### config.mk
export PLATFORM = ihp-sg13g2
export DESIGN_NAME = tetris_input_ctrl
export DESIGN_NICKNAME = d
export VERILOG_FILES = /design/src/rtl/tetris_pkg.sv /design/src/rtl/key_debounce.sv /design/src/rtl/tetris_input_ctrl.sv
export SDC_FILE = /design/constraint.sdc
export NUM_CORES = 1
export LEC_CHECK = 0
export BUFFER_PORTS_ARGS = -buffer_cell sg13g2_buf_2
export CAP_MARGIN = 20
export CORE_ASPECT_RATIO = 0.8
export CORE_MARGIN = 24
export CORE_UTILIZATION = 40
export DETAILED_ROUTE_END_ITERATION = 16
export PLACE_DENSITY_LB_ADDON = 0.15
export SETUP_SLACK_MARGIN = 0.15
export SKIP_LAST_GASP = 1
export SYNTH_ARGS = -nofsm -noshare
export SYNTH_HDL_FRONTEND = slang
export SYNTH_SLANG_ARGS = --single-unit
export TNS_END_PERCENT = 100
### constraint.sdc
create_clock -name clk -period 2.57 [get_ports clk]
set_input_delay 0.257 -clock clk [delete_from_list [all_inputs] [get_ports clk]]
set_output_delay 0.257 -clock clk [all_outputs]
set_load 0.05 [all_outputs]
### src/rtl/tetris_pkg.sv
// Shared constants and the gravity-period helper for the Tetris input front end.
package tetris_pkg;

    localparam int unsigned NUM_KEYS = 7;
    localparam int unsigned LEVEL_W  = 4;

    localparam int unsigned KEY_UP    = 0;
    localparam int unsigned KEY_DOWN  = 1;
    localparam int unsigned KEY_LEFT  = 2;
    localparam int unsigned KEY_RIGHT = 3;
    localparam int unsigned KEY_SPACE = 4;
    localparam int unsigned KEY_ENTER = 5;
    localparam int unsigned KEY_EXC   = 6;

    // max(base - level*step, pmin) without letting the subtraction wrap
    function automatic logic [31:0] grav_period(
        input logic [LEVEL_W-1:0] level,
        input logic [31:0]        base,
        input logic [31:0]        step,
        input logic [31:0]        pmin
    );
        logic [31:0] sub;
        sub = 32'(level) * step;
        if (sub >= base || (base - sub) < pmin) begin
            return pmin;
        end
        return base - sub;
    endfunction

endpackage

### src/rtl/key_debounce.sv
// One button: 2-flop synchroniser, hold-time debouncer and registered rising-edge pulse.
module key_debounce #(
    parameter int unsigned DEB_CYCLES = 1_000_000
) (
    input  logic clk,
    input  logic rstn,
    input  logic btn,
    output logic stable,
    output logic pulse
);

    localparam int unsigned     CW       = $clog2(DEB_CYCLES + 1);
    localparam logic [CW-1:0]   CNT_LAST = CW'(DEB_CYCLES - 1);

    logic          sync1_q, sync1_d;
    logic          sync2_q, sync2_d;
    logic          stable_q, stable_d;
    logic          prev_q, prev_d;
    logic          pulse_q, pulse_d;
    logic [CW-1:0] cnt_q, cnt_d;

    always_comb begin
        sync1_d  = btn;
        sync2_d  = sync1_q;
        stable_d = stable_q;
        cnt_d    = '0;
        if (sync2_q != stable_q) begin
            if (cnt_q == CNT_LAST) begin
                stable_d = ~stable_q;
            end else begin
                cnt_d = cnt_q + 1'b1;
            end
        end
        prev_d  = stable_q;
        pulse_d = stable_q & ~prev_q;
    end

    always_ff @(posedge clk or negedge rstn) begin
        if (!rstn) begin
            sync1_q  <= 1'b0;
            sync2_q  <= 1'b0;
            stable_q <= 1'b0;
            prev_q   <= 1'b0;
            pulse_q  <= 1'b0;
            cnt_q    <= '0;
        end else begin
            sync1_q  <= sync1_d;
            sync2_q  <= sync2_d;
            stable_q <= stable_d;
            prev_q   <= prev_d;
            pulse_q  <= pulse_d;
            cnt_q    <= cnt_d;
        end
    end

    assign stable = stable_q;
    assign pulse  = pulse_q;

endmodule

### src/rtl/tetris_input_ctrl.sv
// Tetris input front end: debounced key pulses, L/R cancel, gravity tick.
// Define AUTOREPEAT_EN to make down/left/right repeat while held.
module tetris_input_ctrl
    import tetris_pkg::*;
#(
    parameter int unsigned DEB_CYCLES = 1_000_000,
    parameter int unsigned REP_DELAY  = 20_000_000,
    parameter int unsigned REP_RATE   = 5_000_000,
    parameter int unsigned GRAV_BASE  = 50_000_000,
    parameter int unsigned GRAV_STEP  = 4_000_000,
    parameter int unsigned GRAV_MIN   = 5_000_000
) (
    input  logic         clk,
    input  logic         rstn,
    input  logic         btn_up,
    input  logic         btn_down,
    input  logic         btn_left,
    input  logic         btn_right,
    input  logic         btn_space,
    input  logic         btn_enter,
    input  logic         btn_exc,
    input  logic         pause,
    input  logic [3:0]   level,
    output logic         up,
    output logic         down,
    output logic         left,
    output logic         right,
    output logic         space,
    output logic         enter,
    output logic         exc,
    output logic         drop
);

    logic [NUM_KEYS-1:0] raw, stable, pulse, key_out;
    logic [NUM_KEYS-1:0] out_q, out_d;
    logic                lr_both;
    logic                stable_unused;
    logic [31:0]         period;
    logic [31:0]         grav_cnt_q, grav_cnt_d;
    logic                drop_q, drop_d;

    assign raw[KEY_UP]    = btn_up;
    assign raw[KEY_DOWN]  = btn_down;
    assign raw[KEY_LEFT]  = btn_left;
    assign raw[KEY_RIGHT] = btn_right;
    assign raw[KEY_SPACE] = btn_space;
    assign raw[KEY_ENTER] = btn_enter;
    assign raw[KEY_EXC]   = btn_exc;

    for (genvar i = 0; i < NUM_KEYS; i++) begin : g_key
        key_debounce #(.DEB_CYCLES(DEB_CYCLES)) u_deb (
            .clk    (clk),
            .rstn   (rstn),
            .btn    (raw[i]),
            .stable (stable[i]),
            .pulse  (pulse[i])
        );
    end

    assign lr_both       = stable[KEY_LEFT] & stable[KEY_RIGHT];
    assign stable_unused = ^stable;

`ifdef AUTOREPEAT_EN
    localparam int unsigned NUM_REP = 3;
    localparam int unsigned REP_IDX [NUM_REP] = '{KEY_DOWN, KEY_LEFT, KEY_RIGHT};
    localparam logic [31:0] REP_FIRST_LAST = 32'(REP_DELAY - 1);
    localparam logic [31:0] REP_NEXT_LAST  = 32'(REP_RATE - 1);

    logic [31:0]         rep_cnt_q [NUM_REP];
    logic [31:0]         rep_cnt_d [NUM_REP];
    logic [NUM_REP-1:0]  rep_phase_q, rep_phase_d;
    logic [NUM_KEYS-1:0] rep_fire;

    // Phase 0 waits REP_DELAY after the press pulse, phase 1 repeats every REP_RATE.
    always_comb begin
        rep_fire = '0;
        for (int unsigned j = 0; j < NUM_REP; j++) begin
            rep_cnt_d[j]   = rep_cnt_q[j] + 32'd1;
            rep_phase_d[j] = rep_phase_q[j];
            if (!stable[REP_IDX[j]] || pulse[REP_IDX[j]] ||
                (lr_both && REP_IDX[j] != KEY_DOWN)) begin
                rep_cnt_d[j]   = '0;
                rep_phase_d[j] = 1'b0;
            end else if (rep_cnt_q[j] == (rep_phase_q[j] ? REP_NEXT_LAST : REP_FIRST_LAST)) begin
                rep_cnt_d[j]           = '0;
                rep_phase_d[j]         = 1'b1;
                rep_fire[REP_IDX[j]]   = 1'b1;
            end
        end
    end

    always_ff @(posedge clk or negedge rstn) begin
        if (!rstn) begin
            for (int unsigned j = 0; j < NUM_REP; j++) begin
                rep_cnt_q[j] <= '0;
            end
            rep_phase_q <= '0;
        end else begin
            for (int unsigned j = 0; j < NUM_REP; j++) begin
                rep_cnt_q[j] <= rep_cnt_d[j];
            end
            rep_phase_q <= rep_phase_d;
        end
    end
`endif

    always_comb begin
        key_out = pulse;
        if (lr_both) begin
            key_out[KEY_LEFT]  = 1'b0;
            key_out[KEY_RIGHT] = 1'b0;
        end
`ifdef AUTOREPEAT_EN
        key_out = key_out | rep_fire;
`endif
        out_d = key_out;
    end

    assign period = grav_period(level, 32'(GRAV_BASE), 32'(GRAV_STEP), 32'(GRAV_MIN));

    // space/enter restart the fall timer and win over a coincident tick
    always_comb begin
        grav_cnt_d = grav_cnt_q;
        drop_d     = 1'b0;
        if (key_out[KEY_SPACE] || key_out[KEY_ENTER]) begin
            grav_cnt_d = '0;
        end else if (!pause) begin
            if (grav_cnt_q >= period - 32'd1) begin
                grav_cnt_d = '0;
                drop_d     = 1'b1;
            end else begin
                grav_cnt_d = grav_cnt_q + 32'd1;
            end
        end
    end

    always_ff @(posedge clk or negedge rstn) begin
        if (!rstn) begin
            out_q      <= '0;
            drop_q     <= 1'b0;
            grav_cnt_q <= '0;
        end else begin
            out_q      <= out_d;
            drop_q     <= drop_d;
            grav_cnt_q <= grav_cnt_d;
        end
    end

    assign up    = out_q[KEY_UP];
    assign down  = out_q[KEY_DOWN];
    assign left  = out_q[KEY_LEFT];
    assign right = out_q[KEY_RIGHT];
    assign space = out_q[KEY_SPACE];
    assign enter = out_q[KEY_ENTER];
    assign exc   = out_q[KEY_EXC];
    assign drop  = drop_q;

endmodule

==> results of run 1 <==
## cell usage after synthesis, types with 3 or more instances
| cell | instances | area (um^2) |
|---|---|---|
| sg13g2_a21o_1 | 5 | 63.50 |
| sg13g2_a21oi_1 | 34 | 308.4 |
| sg13g2_a221oi_1 | 9 | 130.6 |
| sg13g2_a22oi_1 | 19 | 206.1 |
| sg13g2_and2_1 | 26 | 235.9 |
| sg13g2_and3_1 | 8 | 101.6 |
| sg13g2_and3_2 | 10 | 127.0 |
| sg13g2_and4_1 | 29 | 420.9 |
| sg13g2_and4_2 | 6 | 97.98 |
| sg13g2_buf_1 | 37 | 268.5 |
| sg13g2_buf_2 | 18 | 163.3 |
| sg13g2_buf_4 | 12 | 174.2 |
| sg13g2_buf_8 | 22 | 518.9 |
| sg13g2_dfrbpq_1 | 209 | 10240 |
| sg13g2_inv_1 | 44 | 239.5 |
| sg13g2_mux2_1 | 8 | 145.2 |
| sg13g2_nand2_1 | 74 | 537.1 |
| sg13g2_nand2b_1 | 23 | 208.7 |
| sg13g2_nand3_1 | 57 | 517.1 |
| sg13g2_nand3b_1 | 6 | 76.20 |
| sg13g2_nand4_1 | 13 | 141.5 |
| sg13g2_nor2_1 | 159 | 1154 |
| sg13g2_nor2_2 | 7 | 76.20 |
| sg13g2_nor2b_1 | 19 | 172.4 |
| sg13g2_nor3_1 | 10 | 90.72 |
| sg13g2_nor4_1 | 26 | 283.0 |
| sg13g2_o21ai_1 | 70 | 635.0 |
| sg13g2_or2_1 | 12 | 108.9 |
| sg13g2_or4_1 | 3 | 43.55 |
| sg13g2_xnor2_1 | 78 | 1132 |
| sg13g2_xor2_1 | 69 | 1002 |
## worst max path at each step
stage / start / endpoint / slack [ns] / cells after the start
CTS: grav_cnt_q[0]$_DFFE_PN0P_ / grav_cnt_q[21]$_DFFE_PN0P_ / 0.52 / 10
detailed placement: level[3] / grav_cnt_q[21]$_DFFE_PN0P_ / 0.26 / 13
finish: level[3] / grav_cnt_q[21]$_DFFE_PN0P_ / 0.50 / 13
global route: grav_cnt_q[22]$_DFFE_PN0P_ / grav_cnt_q[21]$_DFFE_PN0P_ / 0.29 / 10
global placement: level[3] / grav_cnt_q[21]$_DFFE_PN0P_ / 0.30 / 13
floorplan: g_key[1].u_deb.cnt_q[0]$_DFF_PN0_ / g_key[1].u_deb.cnt_q[18]$_DFF_PN0_ / 0.72 / 13
## state kept, by name, indices dropped and copies added (netlist names)
signal	count
out_q	7
grav_cnt_q	26
drop	1
g_key.u_deb.stable	7
g_key.u_deb.pulse	7
g_key.u_deb.sync1_q	7
g_key.u_deb.sync2_q	7
g_key.u_deb.cnt_q	140
g_key.u_deb.prev_q	7
## metal layers
layer   wire [um]  GRT usage (%)
Metal4        119              0
Metal3      14090          9.384
Metal5          5              0
Metal2      13980          11.22
## final cells by class
class,instances,area [um^2],area share (%)
clock buffer,34,1433,6.876
sequential,209,10240,49.11
inverter,44,239.5,1.149
timing repair buffer,110,892.7,4.282
clock inverter,1,5.443,0.02611
multi-input combinational,781,8038,38.56
## report_power, final
group | switching [mW] | internal (mW) | total, mW
clock | 0.935 | 1.77 | 2.71
combinational | 0.157 | 0.0912 | 0.249
sequential | 0.0430 | 4.48 | 4.52
total | 1.14 | 6.34 | 7.48
## cells in the final DEF, fill, tap and decap left out, drive strengths merged
cell         count
nand2b          23
nand3           57
a21o             5
mux2             8
buf            142
inv             45
and2            26
and4            35
dlygate4sd3      2
nand3b           6
a221oi           9
xnor2           78
and3            18
nor3            10
a21oi           34
o21ai           70
nand4           13
xor2            69
a22oi           19
nand2           74
nor2b           19
nor4            27
or4              3
nor2           166
dfrbpq         209
or2             12
## kinds of logic after synthesis
| group | after synthesis |
|---|---|
| XOR/XNOR | 147 |
| flip-flops | 209 |
| AO/OA/AOI/OAI | 137 |
| buffers and inverters | 133 |
| multiplexers | 8 |
| AND/OR/NAND/NOR | 489 |
## critical path, stage by stage
cell,delay (ns)
sg13g2_buf_2,0.08
sg13g2_buf_2,0.11
sg13g2_buf_1,0.16
sg13g2_buf_1,0.15
sg13g2_nor2_1,0.06
sg13g2_a221oi_1,0.14
sg13g2_a21oi_1,0.06
sg13g2_a221oi_1,0.11
sg13g2_o21ai_1,0.17
sg13g2_a221oi_1,0.51
sg13g2_buf_2,0.25
sg13g2_nand3_1,0.10
sg13g2_a21oi_1,0.09
==> summary by stage, run 1 <==
Final layout
The finished layout holds 1179 standard cells, fillers aside. Once layout is complete, the utilization of the core stands at 43.66%. The post-route netlist has 7.125% of its cells at a drive strength greater than 1. The layout has 2845 filler cells. The finished cells cover 0.02085 mm^2.

The number of antenna diodes in the final layout is 0. The final layout contains 1192 nets. Compared with the post-synthesis result, the final layout area differs by 6.143%.

Floorplanning
The die span in y is 246.2 um. The overall die area is 0.07281 mm^2. For this design the top-level I/O count stands at 22. The inserted tap cell count is 0. The initial standard-cell utilization of the core is 41.13%. The width of the die is 295.7 um. The area of the placeable core is 0.04775 mm^2. The floorplan has 51 rows.

Route
The count of nets left with antenna violations once routing finished came out at 0. The remaining design rule violation count is 0. The first detailed-routing pass took 4 iterations. The post-detailed-route via-to-cell ratio is 6.259. Across all layers, the routed design uses 7379 vias. Summed over all layers, the routed wires come to 28200 um. The first-iteration detailed-routing DRC count is 276. Dividing the detail-routed wire length by the instance count gives 23.92 um.

Placement
In this run, placement finished with an instance count of 1142. Input and output buffers added on the ports amount to 21. At the end of routability-driven placement, the weighted congestion stood at 0.4703. The instance area at placement is 0.01938 mm^2. The placed wire-length estimate is 20520 um.

The setup slack at placement is 0.2591 ns.

Timing
The max-fanout violation count is 0. The worst path needs 2.067 ns of the cycle, external delays included. Across all hold checks on the routed design, the worst slack comes to 0.03914 ns. The final period utilization is 80.44%.

The maximum clock frequency is 483.7 MHz. The worst clock skew is 0.009152 ns. The slew at the pin closest to its max-slew limit is 0.5570 ns.

Setup repair after global routing left no endpoint under its margin. The final-report hold violation count is 0. The total of endpoints with negative setup slack in the final report is 0. The final sum of negative setup slack is 0 ns. The final count of pins violating max slew is 0.

The final setup slack of the worst path is 0.5027 ns. The worst slew margin relative to its limit is 77.78%.

Clock tree
The clock passes through at most 3 buffers. For the worst-skew pair, the clock arrives at the later sink with an insertion delay of 0.30 ns. Gates resized during post-CTS repair numbered 0.

For this design, the sink count on the clock tree is 209. The number of buffers created by CTS is 32. The buffers inserted during post-CTS setup optimization is 0. CTS built an H-tree with a depth of 2. The clock tree from TritonCTS is done. The cell at the root of the clock tree is sg13g2_buf_8.

Clock-pin slew was measured on the worst setup and hold paths at 0.03 ns. For this design, the CTS-stage hold fixing added 0 buffers.

Yosys
The cell area after synthesis is 0.01964 mm^2. By area, the combinational part of the netlist is dominated by simple AND/OR/NAND/NOR gates. For this run, the number of Yosys warnings is 1. After synthesis, the share of cell area in mux cells is 0.7391%. The synthesized design contains 209 register bits. A synthesized cell averages 17.49 um^2. The synthesized-area fraction occupied by ao, oa, aoi and oai cells is 6.842%. For this run, the leading register cell type out of synthesis is sg13g2_dfrbpq_1. The post-synthesis simple-gate area fraction is 22.48%.

The xor and xnor fraction of the mapped netlist area is 10.86%. Counting every net in the synthesized netlist gives 1137. The post-synthesis sequential area ratio is 52.13%.

The number of cells produced by synthesis is 1123. The netlist uses 32 different library cells.

Worst setup path
The worst path arrival time is 2.24 ns. The startpoint identified for the worst register-to-register timing path is grav_cnt_q[0]$_DFFE_PN0P_. The path type of the worst setup path is in -> reg. The register-to-register setup slack is 0.54 ns. The worst setup path is captured at a flop. The required time at the endpoint of the critical path is 2.74 ns.

The worst register-to-register path ends at grav_cnt_q[21]$_DFFE_PN0P_. Counting cells, the worst reg-to-reg path comes to 10. STA classifies the critical path startpoint as an input port. The maximum fanout count along the critical path is 8.

Global route
The first global-routing pass estimated 47330 um of wire. The overall global routing resource usage is 5.116%. The number of antenna violations at the first check in global routing is 0. The sum of overflow across all layers after global routing is 0. The via count of the first global-routing pass is 7917. Entering global routing, the biggest net connects 9 pins.

Pwr
After layout, the design draws a total of 7.478 mW. The analysis attributes to cell leakage a power of 1784 nW. For this design the ratio of total power to cell area is 358.7 mW/mm^2. VDD sags by at most 13.47 mV.

Min path
The worst hold path depth is 1. In this run the most critical hold path is launched from btn_left. For hold timing, the worst endpoint is g_key[2].u_deb.sync1_q$_DFF_PN0_. The path type of the worst min-delay path is in -> reg.

Flow run
The max capacitance violation total is 0.

Status
The flow ran to the end, and the final reports show no timing, DRC or antenna violations.
No activity file was read; power rests on OpenSTA's default activity.
==> inputs of run 2 (changes only) <==
Settings changed: ABC_AREA set to 1.
Clock period 2.57 ns to 2.1 ns, I/O delays scaled along.
==> run 2 against run 1 <==
Net effect:
- power rose by 24%
- highest routed layer is now Metal4
- routed wire length fell by 8.6%
- critical path depth rose by 3
- critical endpoint is now grav_cnt_q[25]$_DFFE_PN0P_
- global-route usage fell by 0.11 points
- largest cell class unchanged
- clock-buffer cell count did not move
- sequential power rose by 24%
==> summary by stage, run 2 <==
Yosys
The count of synthesis-stage warnings from yosys is 1 (unchanged). The cell taking the most area after synthesis was sg13g2_dfrbpq_1 (unchanged). The net count after synthesis is 1144 (was 1137). The number of library cell types mapped by synthesis is 34 (was 32). The share of the synthesized area in the top cell type was 57.42% (was 52.13%). Most numerous cell types in the synthesized netlist: sg13g2_dfrbpq_1 (209), sg13g2_nor2_1 (193), sg13g2_nand2_1 (186) (was sg13g2_dfrbpq_1 (209), sg13g2_nor2_1 (159), sg13g2_xnor2_1 (78)). The flip-flop and latch count after synthesis is 209 (unchanged). Ranking of synthesized cells by area: sg13g2_dfrbpq_1 (57%), sg13g2_nor3_1 (8.0%), sg13g2_nor2_1 (7.9%), sg13g2_nand2_1 (7.6%), sg13g2_inv_1 (4.7%) (was sg13g2_dfrbpq_1 (52%), sg13g2_nor2_1 (5.9%), sg13g2_xnor2_1 (5.8%), sg13g2_xor2_1 (5.1%), sg13g2_o21ai_1 (3.2%)). The post-synthesis sequential area ratio is 57.42% (was 52.13%). The cell area after synthesis is 0.01783 mm^2 (was 0.01964 mm^2). The primary flip-flop cell chosen by synthesis mapping was sg13g2_dfrbpq_1 (unchanged). The mean instance size in the synthesized netlist is 15.78 um^2 (was 17.49 um^2).

The most used standard cell by instance count after synthesis was sg13g2_dfrbpq_1 (unchanged). The number of cells produced by synthesis is 1130 (was 1123).

Pwr
The relative contribution of sequential cells to total power is 60.5% (was 60.4%). The fraction of power consumed by the clock network was 35.7% (was 36.2%). The ratio of total power to cell area is 439.7 mW/mm^2 (was 358.7 mW/mm^2). The total chip power is 9.250 mW (was 7.478 mW). The net switching power figure is 1.418 mW (was 1.135 mW). The combinational group share of total power came to 3.8% (was 3.3%). The static power due to leakage is 1518 nW (was 1784 nW).

The peak supply drop is 6.897 mV (was 13.47 mV). The switching portion of total power is 15.33% (was 15.18%). The cell internal power dissipation is 7.831 mW (was 6.341 mW).

Min path
The worst hold path depth is 0 (was 1). The worst hold path endpoint is g_key[0].u_deb.sync2_q$_DFF_PN0_ (was g_key[2].u_deb.sync1_q$_DFF_PN0_). The path type of the worst min-delay path is reg -> reg (was in -> reg). The start point of the worst min-delay path is g_key[0].u_deb.sync1_q$_DFF_PN0_ (was btn_left).

Clock tree
The clock insertion delay at the later pin of the skew report came to 0.30 ns (about the same). The clock tree from TritonCTS is done (unchanged). The total number of H-tree levels came to 2 (unchanged). The cell at the root of the clock tree is sg13g2_buf_8 (unchanged).

The buffer levels on the longest clock path is 3 (unchanged). The clock-pin slew reported for the worst setup and hold paths after clock tree synthesis was 0.03 ns (about the same). The number of buffers created by CTS was 32 (unchanged). The clock sink count came to 209 (unchanged).

Worst setup path
The depth of the most critical reg-to-reg path is 16 (was 10). The path type of the worst setup path was reg -> reg (was in -> reg). The maximum fanout count along the critical path is 4 (was 8). The number of stages on the worst setup path came to 16 (was 13). The critical path startpoint category is a flop (was input port). The gate family responsible for the most delay along the worst path was simple AND/OR/NAND/NOR gates (was compound AO/OA/AOI/OAI gates).

The register-to-register setup slack came to 0.12 ns (was 0.54 ns). The category of the worst setup path capture point is a flop (unchanged). The worst path buffer plus inverter count is 2 (was 5). The worst flop-to-flop path startpoint is grav_cnt_q[0]$_DFFE_PN0P_ (unchanged).

The capturing point of the worst reg2reg path is grav_cnt_q[25]$_DFFE_PN0P_ (was grav_cnt_q[21]$_DFFE_PN0P_). The cell at the slowest stage of the critical path is sg13g2_dfrbpq_2 (was sg13g2_a221oi_1). Cell-by-cell listing of the critical path: nand2_2, nor3_2, nand4_1, buf_2, nor3_2, nand4_1, nor3_2, nand4_1, nor3_2, buf_1, nand4_1, nand2_1, nand2_1, nor2_2, nand3_1, nand2_1 (was buf_2, buf_2, buf_1, buf_1, nor2_1, a221oi_1, a21oi_1, a221oi_1, o21ai_1, a221oi_1, buf_2, nand3_1, a21oi_1). The worst path arrival time is 2.17 ns (was 2.24 ns). The required time at the endpoint of the critical path is 2.28 ns (was 2.74 ns). The critical path's largest stage delay is 0.20 ns (was 0.51 ns).

Timing
The total of endpoints with negative setup slack in the final report came to 0 (unchanged). The final setup slack of the worst path came to 0.1169 ns (was 0.5027 ns). The final count of pins violating max slew was 0 (unchanged).

The worst clock skew came to 0.006429 ns (was 0.009152 ns). The final-report hold violation count was 0 (unchanged). The maximum clock frequency is 504.3 MHz. The max-fanout violation count is 0 (unchanged). The time the final worst path needs with I/O delays and setup is 1.983 ns.

In the finished design, the share of the clock period the worst path needs comes to 94.43%. The smallest hold slack is 0.1892 ns (was 0.03914 ns). RSZ-0062 raised after global routing: yes (was no). The worst slew margin relative to its limit is 86.19% (was 77.78%).

The slew at the pin closest to its max-slew limit is 0.3462 ns (was 0.5570 ns).

Final layout
The commonest non-fill, non-tap cell in the layout is sg13g2_dfrbpq_1 (unchanged). Top Registers: g_key.u_deb.cnt_q: 140 flops, grav_cnt_q: 26 flops (unchanged). The number of diodes added for antenna fixing is 0 (unchanged). The net total in the final layout was 1351 (was 1192). The fill cell instance count of the final layout came to 2561 (was 2845).

The register name with the most flops is g_key.u_deb.cnt_q (unchanged). The layout-stage area growth over the synthesis result is 17.98% (was 6.143%). The post-route standard cell area excluding fillers came to 0.02104 mm^2 (was 0.02085 mm^2). The core utilization of the finished layout is 48.19% (was 43.66%). The proportion of layout cells with a drive suffix above 1 is 20.18% (was 7.125%). Leading cell types in the layout, fill and taps excluded: sg13g2_dfrbpq_1 (197), sg13g2_nor2_1 (188), sg13g2_buf_1 (157) (was sg13g2_dfrbpq_1 (209), sg13g2_nor2_1 (159), sg13g2_buf_1 (82)). The number of flip-flops under the largest register name came to 140 (unchanged).

Floorplanning
The width of the die is 284.1 um (was 295.7 um). The inserted tap cell count is 0 (unchanged). The die span in y is 236.8 um (was 246.2 um). The boundary pin count is 22 (unchanged). The initial standard-cell utilization of the core is 40.85% (was 41.13%). The overall die area is 0.06727 mm^2 (was 0.07281 mm^2). The number of standard-cell rows in the floorplan came to 49 (was 51). The area of the placeable core is 0.04365 mm^2 (was 0.04775 mm^2).

Route
The count of nets left with antenna violations after detail routing is 0 (unchanged). The first-pass iteration count of the detailed router came to 4 (unchanged). The mean routed wirelength per cell is 19.27 um (was 23.92 um). The remaining design rule violation count is 0 (unchanged). The first-iteration detailed-routing DRC count is 265 (was 276). The Metal3 layer wire length in the routed design is 12040 um (was 14090 um). The wire length on Metal4 was 123 um (was 119 um). The post-detailed-routing wire length is 25780 um (was 28200 um). The post-detailed-route via-to-cell ratio came to 5.561 (was 6.259).

The via count of the routed design came to 7440 (was 7379). The routed length on Metal2 is 13620 um (was 13980 um).

Flow run
The max capacitance violation total is 0 (unchanged).

Placement
The instance area at placement is 0.01834 mm^2 (was 0.01938 mm^2). The setup slack at placement came to -0.02885 ns (was 0.2591 ns). The number of port buffers is 21 (unchanged). The global placement routability congestion is 0.4635 (was 0.4703). The placed wire-length estimate is 17890 um (was 20520 um).

Global route
The maximum number of pins on one net before global-route repair came to 9 (unchanged). The overall global routing resource usage is 5.007% (was 5.116%). The via count of the first global-routing pass is 7693 (was 7917).

The sum of overflow across all layers after global routing is 0 (unchanged). The number of antenna violations at the first check in global routing came to 0 (unchanged). The global-route wire length before repair was 42660 um (was 47330 um).

Status
Outcome: complete, no violations (unchanged).
## run 2: worst max-delay path by stage
| stage | startpoint | end | slack, ns |
|---|---|---|---|
| after detailed placement | g_key[2].u_deb.cnt_q[0]$_DFF_PN0_ | g_key[2].u_deb.cnt_q[19]$_DFF_PN0_ | -0.03 |
| after global placement | g_key[6].u_deb.cnt_q[0]$_DFF_PN0_ | g_key[6].u_deb.cnt_q[19]$_DFF_PN0_ | 0.02 |
| after CTS | g_key[2].u_deb.cnt_q[0]$_DFF_PN0_ | g_key[2].u_deb.cnt_q[19]$_DFF_PN0_ | 0.15 |
| after floorplan | grav_cnt_q[2]$_DFFE_PN0P_ | grav_cnt_q[22]$_DFFE_PN0P_ | 0.14 |
| after global routing | grav_cnt_q[0]$_DFFE_PN0P_ | grav_cnt_q[25]$_DFFE_PN0P_ | -0.03 |
| final | grav_cnt_q[0]$_DFFE_PN0P_ | grav_cnt_q[25]$_DFFE_PN0P_ | 0.12 |
## run 2: per-stage QoR
stage	instances	TNS [ns]
2_1_floorplan	1130	0
6_report	1338	0
4_1_cts	1279	0
3_3_place_gp	1211	0
3_5_place_dp	1211	-0.05977
5_1_grt	1338	-0.04666
## run 2: area by class of cell
class | instances | area (um^2) | area share [%]
inverters | 160 | 967.1 | 4.597
clock inverters | 1 | 5.443 | 0.02588
multi-input cells | 735 | 6726 | 31.97
repair buffers | 199 | 1644 | 7.814
clock buffers | 34 | 1433 | 6.814
flip-flops and latches | 209 | 10260 | 48.77
## run 2: logic make-up (layout without fill, tap and decap cells)
kind of cell	after synthesis	after routing	synth area share, %
AND/OR/NAND/NOR	678	678	31.94
flip-flops	209	209	57.42
buffers and inverters	186	394	6.798
AO/OA/AOI/OAI	35	35	1.901
XOR/XNOR	15	15	1.221
multiplexers	7	7	0.7123
## run 2: power by group through the flow
stage                     combinational (mW)  clock [mW]  sequential, mW
final                                  0.350        3.30            5.60
after global routing                   0.400        3.51            5.60
after CTS                              0.337        3.37            5.59
after detailed placement               0.327           0            5.63
after global placement                 0.324           0            5.63
after floorplan                        0.220           0            5.61
## run 2: per-layer routing
metal   GRT usage [%]  share of wire (%)  up-vias
Metal3          8.911                 47       35
Metal5              0                  0        -
Metal1              -                  -     4185
Metal2          11.35                 53     3220
Metal4              0               0.48        0
## run 2: timing repair
item,CTS,global route
setup buffers,26,59
setup endpoints to repair,36,58
resized for setup,37,120
endpoints found under the hold margin,7,0
hold buffers,7,0
pin swaps,10,29
==> inputs of run 3 (changes only) <==
Settings changed: CTS_CLUSTER_SIZE set to 7, GPL_TIMING_DRIVEN set to 0, MAX_ROUTING_LAYER set to Metal4.
==> run 3 against run 2 <==
Net effect:
- routed wire length rose by 7.9%
- flip-flop and latch count did not move
- highest routed layer unchanged
- first-iteration DRC count fell by 17%
- worst hold slack improved by 0.00064 ns
- critical path type unchanged
- largest power group unchanged
==> summary by stage, run 3 (same netlist as run 2, synthesis figures left out) <==
Status
Outcome: complete, no violations (unchanged).

Route
The remaining design rule violation count was 0 (unchanged). The first-iteration detailed-routing DRC count is 219 (was 265). The post-detailed-routing wire length was 27820 um (was 25780 um). The mean routed wirelength per cell came to 20.25 um (was 19.27 um). The Metal3 layer wire length in the routed design came to 12660 um (was 12040 um). The first-pass iteration count of the detailed router is 4 (unchanged).

The post-detailed-route via-to-cell ratio is 5.606 (was 5.561). The via count of the routed design is 7703 (was 7440). The wire length on Metal4 is 233 um (was 123 um). The routed length on Metal2 is 14930 um (was 13620 um). The count of nets left with antenna violations after detail routing was 0 (unchanged).

Pwr
The cell internal power dissipation came to 8.211 mW (was 7.831 mW). The relative contribution of sequential cells to total power came to 57.5% (was 60.5%). The ratio of total power to cell area is 446.5 mW/mm^2 (was 439.7 mW/mm^2). The switching portion of total power is 15.51% (was 15.33%). The net switching power figure is 1.508 mW (was 1.418 mW). The static power due to leakage came to 1484 nW (was 1518 nW).

The peak supply drop is 11.29 mV (was 6.897 mV). The fraction of power consumed by the clock network is 38.4% (was 35.7%). The combinational group share of total power is 4.1% (was 3.8%). The total chip power was 9.720 mW (was 9.250 mW).

Timing
The max-fanout violation count is 0 (unchanged). RSZ-0062 raised after global routing: yes (unchanged). The final period utilization is 96.65% (was 94.43%).

The final sum of negative setup slack came to 0 ns (unchanged). The final-report hold violation count is 0 (unchanged). The total of endpoints with negative setup slack in the final report was 0 (unchanged). The slew at the pin closest to its max-slew limit came to 0.2744 ns (was 0.3462 ns). The final count of pins violating max slew came to 0 (unchanged). The time the final worst path needs with I/O delays and setup came to 2.030 ns (was 1.983 ns).

The worst slew margin relative to its limit was 89.06% (was 86.19%). The maximum clock frequency is 492.7 MHz (was 504.3 MHz). The worst clock skew was 0.008500 ns (was 0.006429 ns).

Placement
The total placed cells including tap cells is 1204 (was 1211). The instance area at placement was 0.01840 mm^2 (was 0.01834 mm^2). The global placement routability congestion came to 0.5687 (was 0.4635). The placed wire-length estimate is 18510 um (was 17890 um). The number of port buffers came to 17 (was 21).

Worst setup path
The worst path arrival time is 2.20 ns (was 2.17 ns). The required time at the endpoint of the critical path is 2.27 ns (was 2.28 ns). The category of the worst setup path capture point is a flop (unchanged). The critical path startpoint category is a flop (unchanged). The path type of the worst setup path is reg -> reg (unchanged).

The depth of the most critical reg-to-reg path is 22 (was 16). The maximum fanout count along the critical path is 3 (was 4).

Global route
The sum of overflow across all layers after global routing is 0 (unchanged). The global-route wire length before repair is 44860 um (was 42660 um). The via count of the first global-routing pass was 7891 (was 7693).

The maximum number of pins on one net before global-route repair is 9 (unchanged). The overall global routing resource usage came to 7.399% (was 5.007%). The number of antenna violations at the first check in global routing came to 0 (unchanged).

Final layout
The layout-stage area growth over the synthesis result is 22.10% (was 17.98%). The number of flip-flops under the largest register name was 140 (unchanged). The post-route standard cell area excluding fillers is 0.02177 mm^2 (was 0.02104 mm^2). The proportion of layout cells with a drive suffix above 1 is 22.78% (was 20.18%). The commonest non-fill, non-tap cell in the layout is sg13g2_dfrbpq_1 (unchanged).

Leading cell types in the layout, fill and taps excluded: sg13g2_dfrbpq_1 (195), sg13g2_nor2_1 (181), sg13g2_buf_1 (177) (was sg13g2_dfrbpq_1 (197), sg13g2_nor2_1 (188), sg13g2_buf_1 (157)). The area of the multi-input gates is 0.006831 mm^2 (was 0.006726 mm^2). The number of standard cells in the layout, taps in and fillers out was 1374 (was 1338). Top Registers: g_key.u_deb.cnt_q: 140 flops, grav_cnt_q: 26 flops (unchanged). The register name with the most flops is g_key.u_deb.cnt_q (unchanged). The fill cell instance count of the final layout was 2534 (was 2561).

The net total in the final layout is 1387 (was 1351). The number of diodes added for antenna fixing was 0 (unchanged). The register area came to 0.01026 mm^2 (about the same).

Floorplanning
The inserted tap cell count is 0 (unchanged). The area of the placeable core is 0.04365 mm^2 (unchanged). The initial standard-cell utilization of the core is 40.85% (unchanged). The overall die area is 0.06727 mm^2 (unchanged). The boundary pin count is 22 (unchanged). The die span in y is 236.8 um (unchanged). The width of the die is 284.1 um (unchanged). The number of standard-cell rows in the floorplan was 49 (unchanged).

Clock tree
The cell at the root of the clock tree is sg13g2_buf_8 (unchanged). The total number of H-tree levels was 3 (was 2). The clock insertion delay at the later pin of the skew report is 0.29 ns (was 0.30 ns). The clock-pin slew reported for the worst setup and hold paths after clock tree synthesis came to 0.02 ns (was 0.03 ns). The buffer levels on the longest clock path is 3 (unchanged). The number of buffers created by CTS is 39 (was 32). The clock tree from TritonCTS is done (unchanged). The clock sink count came to 209 (unchanged).

Flow run
The max capacitance violation total was 0 (unchanged).

Min path
The worst hold path depth was 0 (unchanged). The path type of the worst min-delay path is reg -> reg (unchanged).
run 3: cell types whose count changed in the layout (fill, tap and decap cells not counted), moves of 7 or more:
cell	change
sg13g2_buf_1	+20
sg13g2_nand2_1	-12
sg13g2_nand2_2	+12
sg13g2_buf_8	+9
sg13g2_nor2_1	-7
sg13g2_nor2_2	+7
run 3: repair_timing:
item	4_1_cts	5_1_grt
resized for setup	70	124
endpoints found under the setup margin	48	57
cloned	0	0
hold buffers	7	0
setup buffers	54	67
pin swaps	26	39
endpoints found under the hold margin	7	0
run 3: layout make-up:
cell class | instances | share of cell area (%)
multi-input cells | 735 | 31.38
inverters | 160 | 4.450
plain buffers | 26 | 1.575
clock inverters | 1 | 0.02500
repair buffers | 202 | 7.784
clock buffers | 41 | 7.642
flip-flops and latches | 209 | 47.15
run 3: power groups by stage:
stage          clock network [mW]  registers (mW)  logic [mW]
2_1_floorplan                   0            5.61       0.220
3_3_place_gp                    0            5.66       0.322
3_5_place_dp                    0            5.62       0.356
4_1_cts                      3.80            5.58       0.380
5_1_grt                      3.96            5.60       0.450
6_report                     3.73            5.59       0.398
run 3: final timing paths:
| check | start | end | slack (ns) |
|---|---|---|---|
| worst max-delay path | grav_cnt_q[2]$_DFFE_PN0P_ | grav_cnt_q[13]$_DFFE_PN0P_ | 0.07 |
| worst min register to register | g_key[1].u_deb.pulse$_DFF_PN0_ | out_q[1]$_DFF_PN0_ | 0.19 |
| worst max register to register | grav_cnt_q[2]$_DFFE_PN0P_ | grav_cnt_q[13]$_DFFE_PN0P_ | 0.07 |
| min in group asynchronous | rstn | g_key[6].u_deb.stable$_DFFE_PN0P_ | 0.53 |
| max in group asynchronous | rstn | g_key[3].u_deb.cnt_q[19]$_DFF_PN0_ | 0.79 |
| worst min-delay path | g_key[1].u_deb.pulse$_DFF_PN0_ | out_q[1]$_DFF_PN0_ | 0.19 |
run 3: critical path, cell delays in order, from the launching register on:
cell             delay (ns)
sg13g2_dfrbpq_2        0.22
sg13g2_inv_8           0.03
sg13g2_nor3_2          0.12
sg13g2_nand4_1         0.11
sg13g2_buf_4           0.11
sg13g2_nor3_2          0.09
sg13g2_nand4_1         0.14
sg13g2_buf_1           0.10
sg13g2_buf_1           0.06
sg13g2_buf_1           0.06
sg13g2_buf_1           0.06
sg13g2_buf_1           0.06
sg13g2_buf_1           0.06
sg13g2_buf_1           0.06
sg13g2_buf_1           0.06
sg13g2_buf_1           0.06
sg13g2_buf_1           0.06
sg13g2_buf_2           0.08
sg13g2_nor2_2          0.09
sg13g2_nor2_2          0.05
sg13g2_nor3_2          0.09
sg13g2_nand3_1         0.10
sg13g2_nand2_1         0.05
run 3: per-layer routing:
metal,vias up,part of all wire (%),track usage [%]
Metal1,4259,-,-
Metal3,53,46,9.238
Metal2,3391,54,12.43
Metal4,0,0.84,0
Metal5,-,0,-
run 3: metrics by stage:
step | setup slack (ns) | utilization (%) | hold WS, ns
finish | 0.07041 | 49.87 | 0.1898
CTS | 0.05534 | 47.72 | 0.1883
global placement | -1.076 | 41.20 | 0.1837
global route | -0.08916 | 49.87 | 0.1930
floorplan | 0.1375 | - | 0.1836
detailed placement | -0.6096 | 42.15 | 0.1842
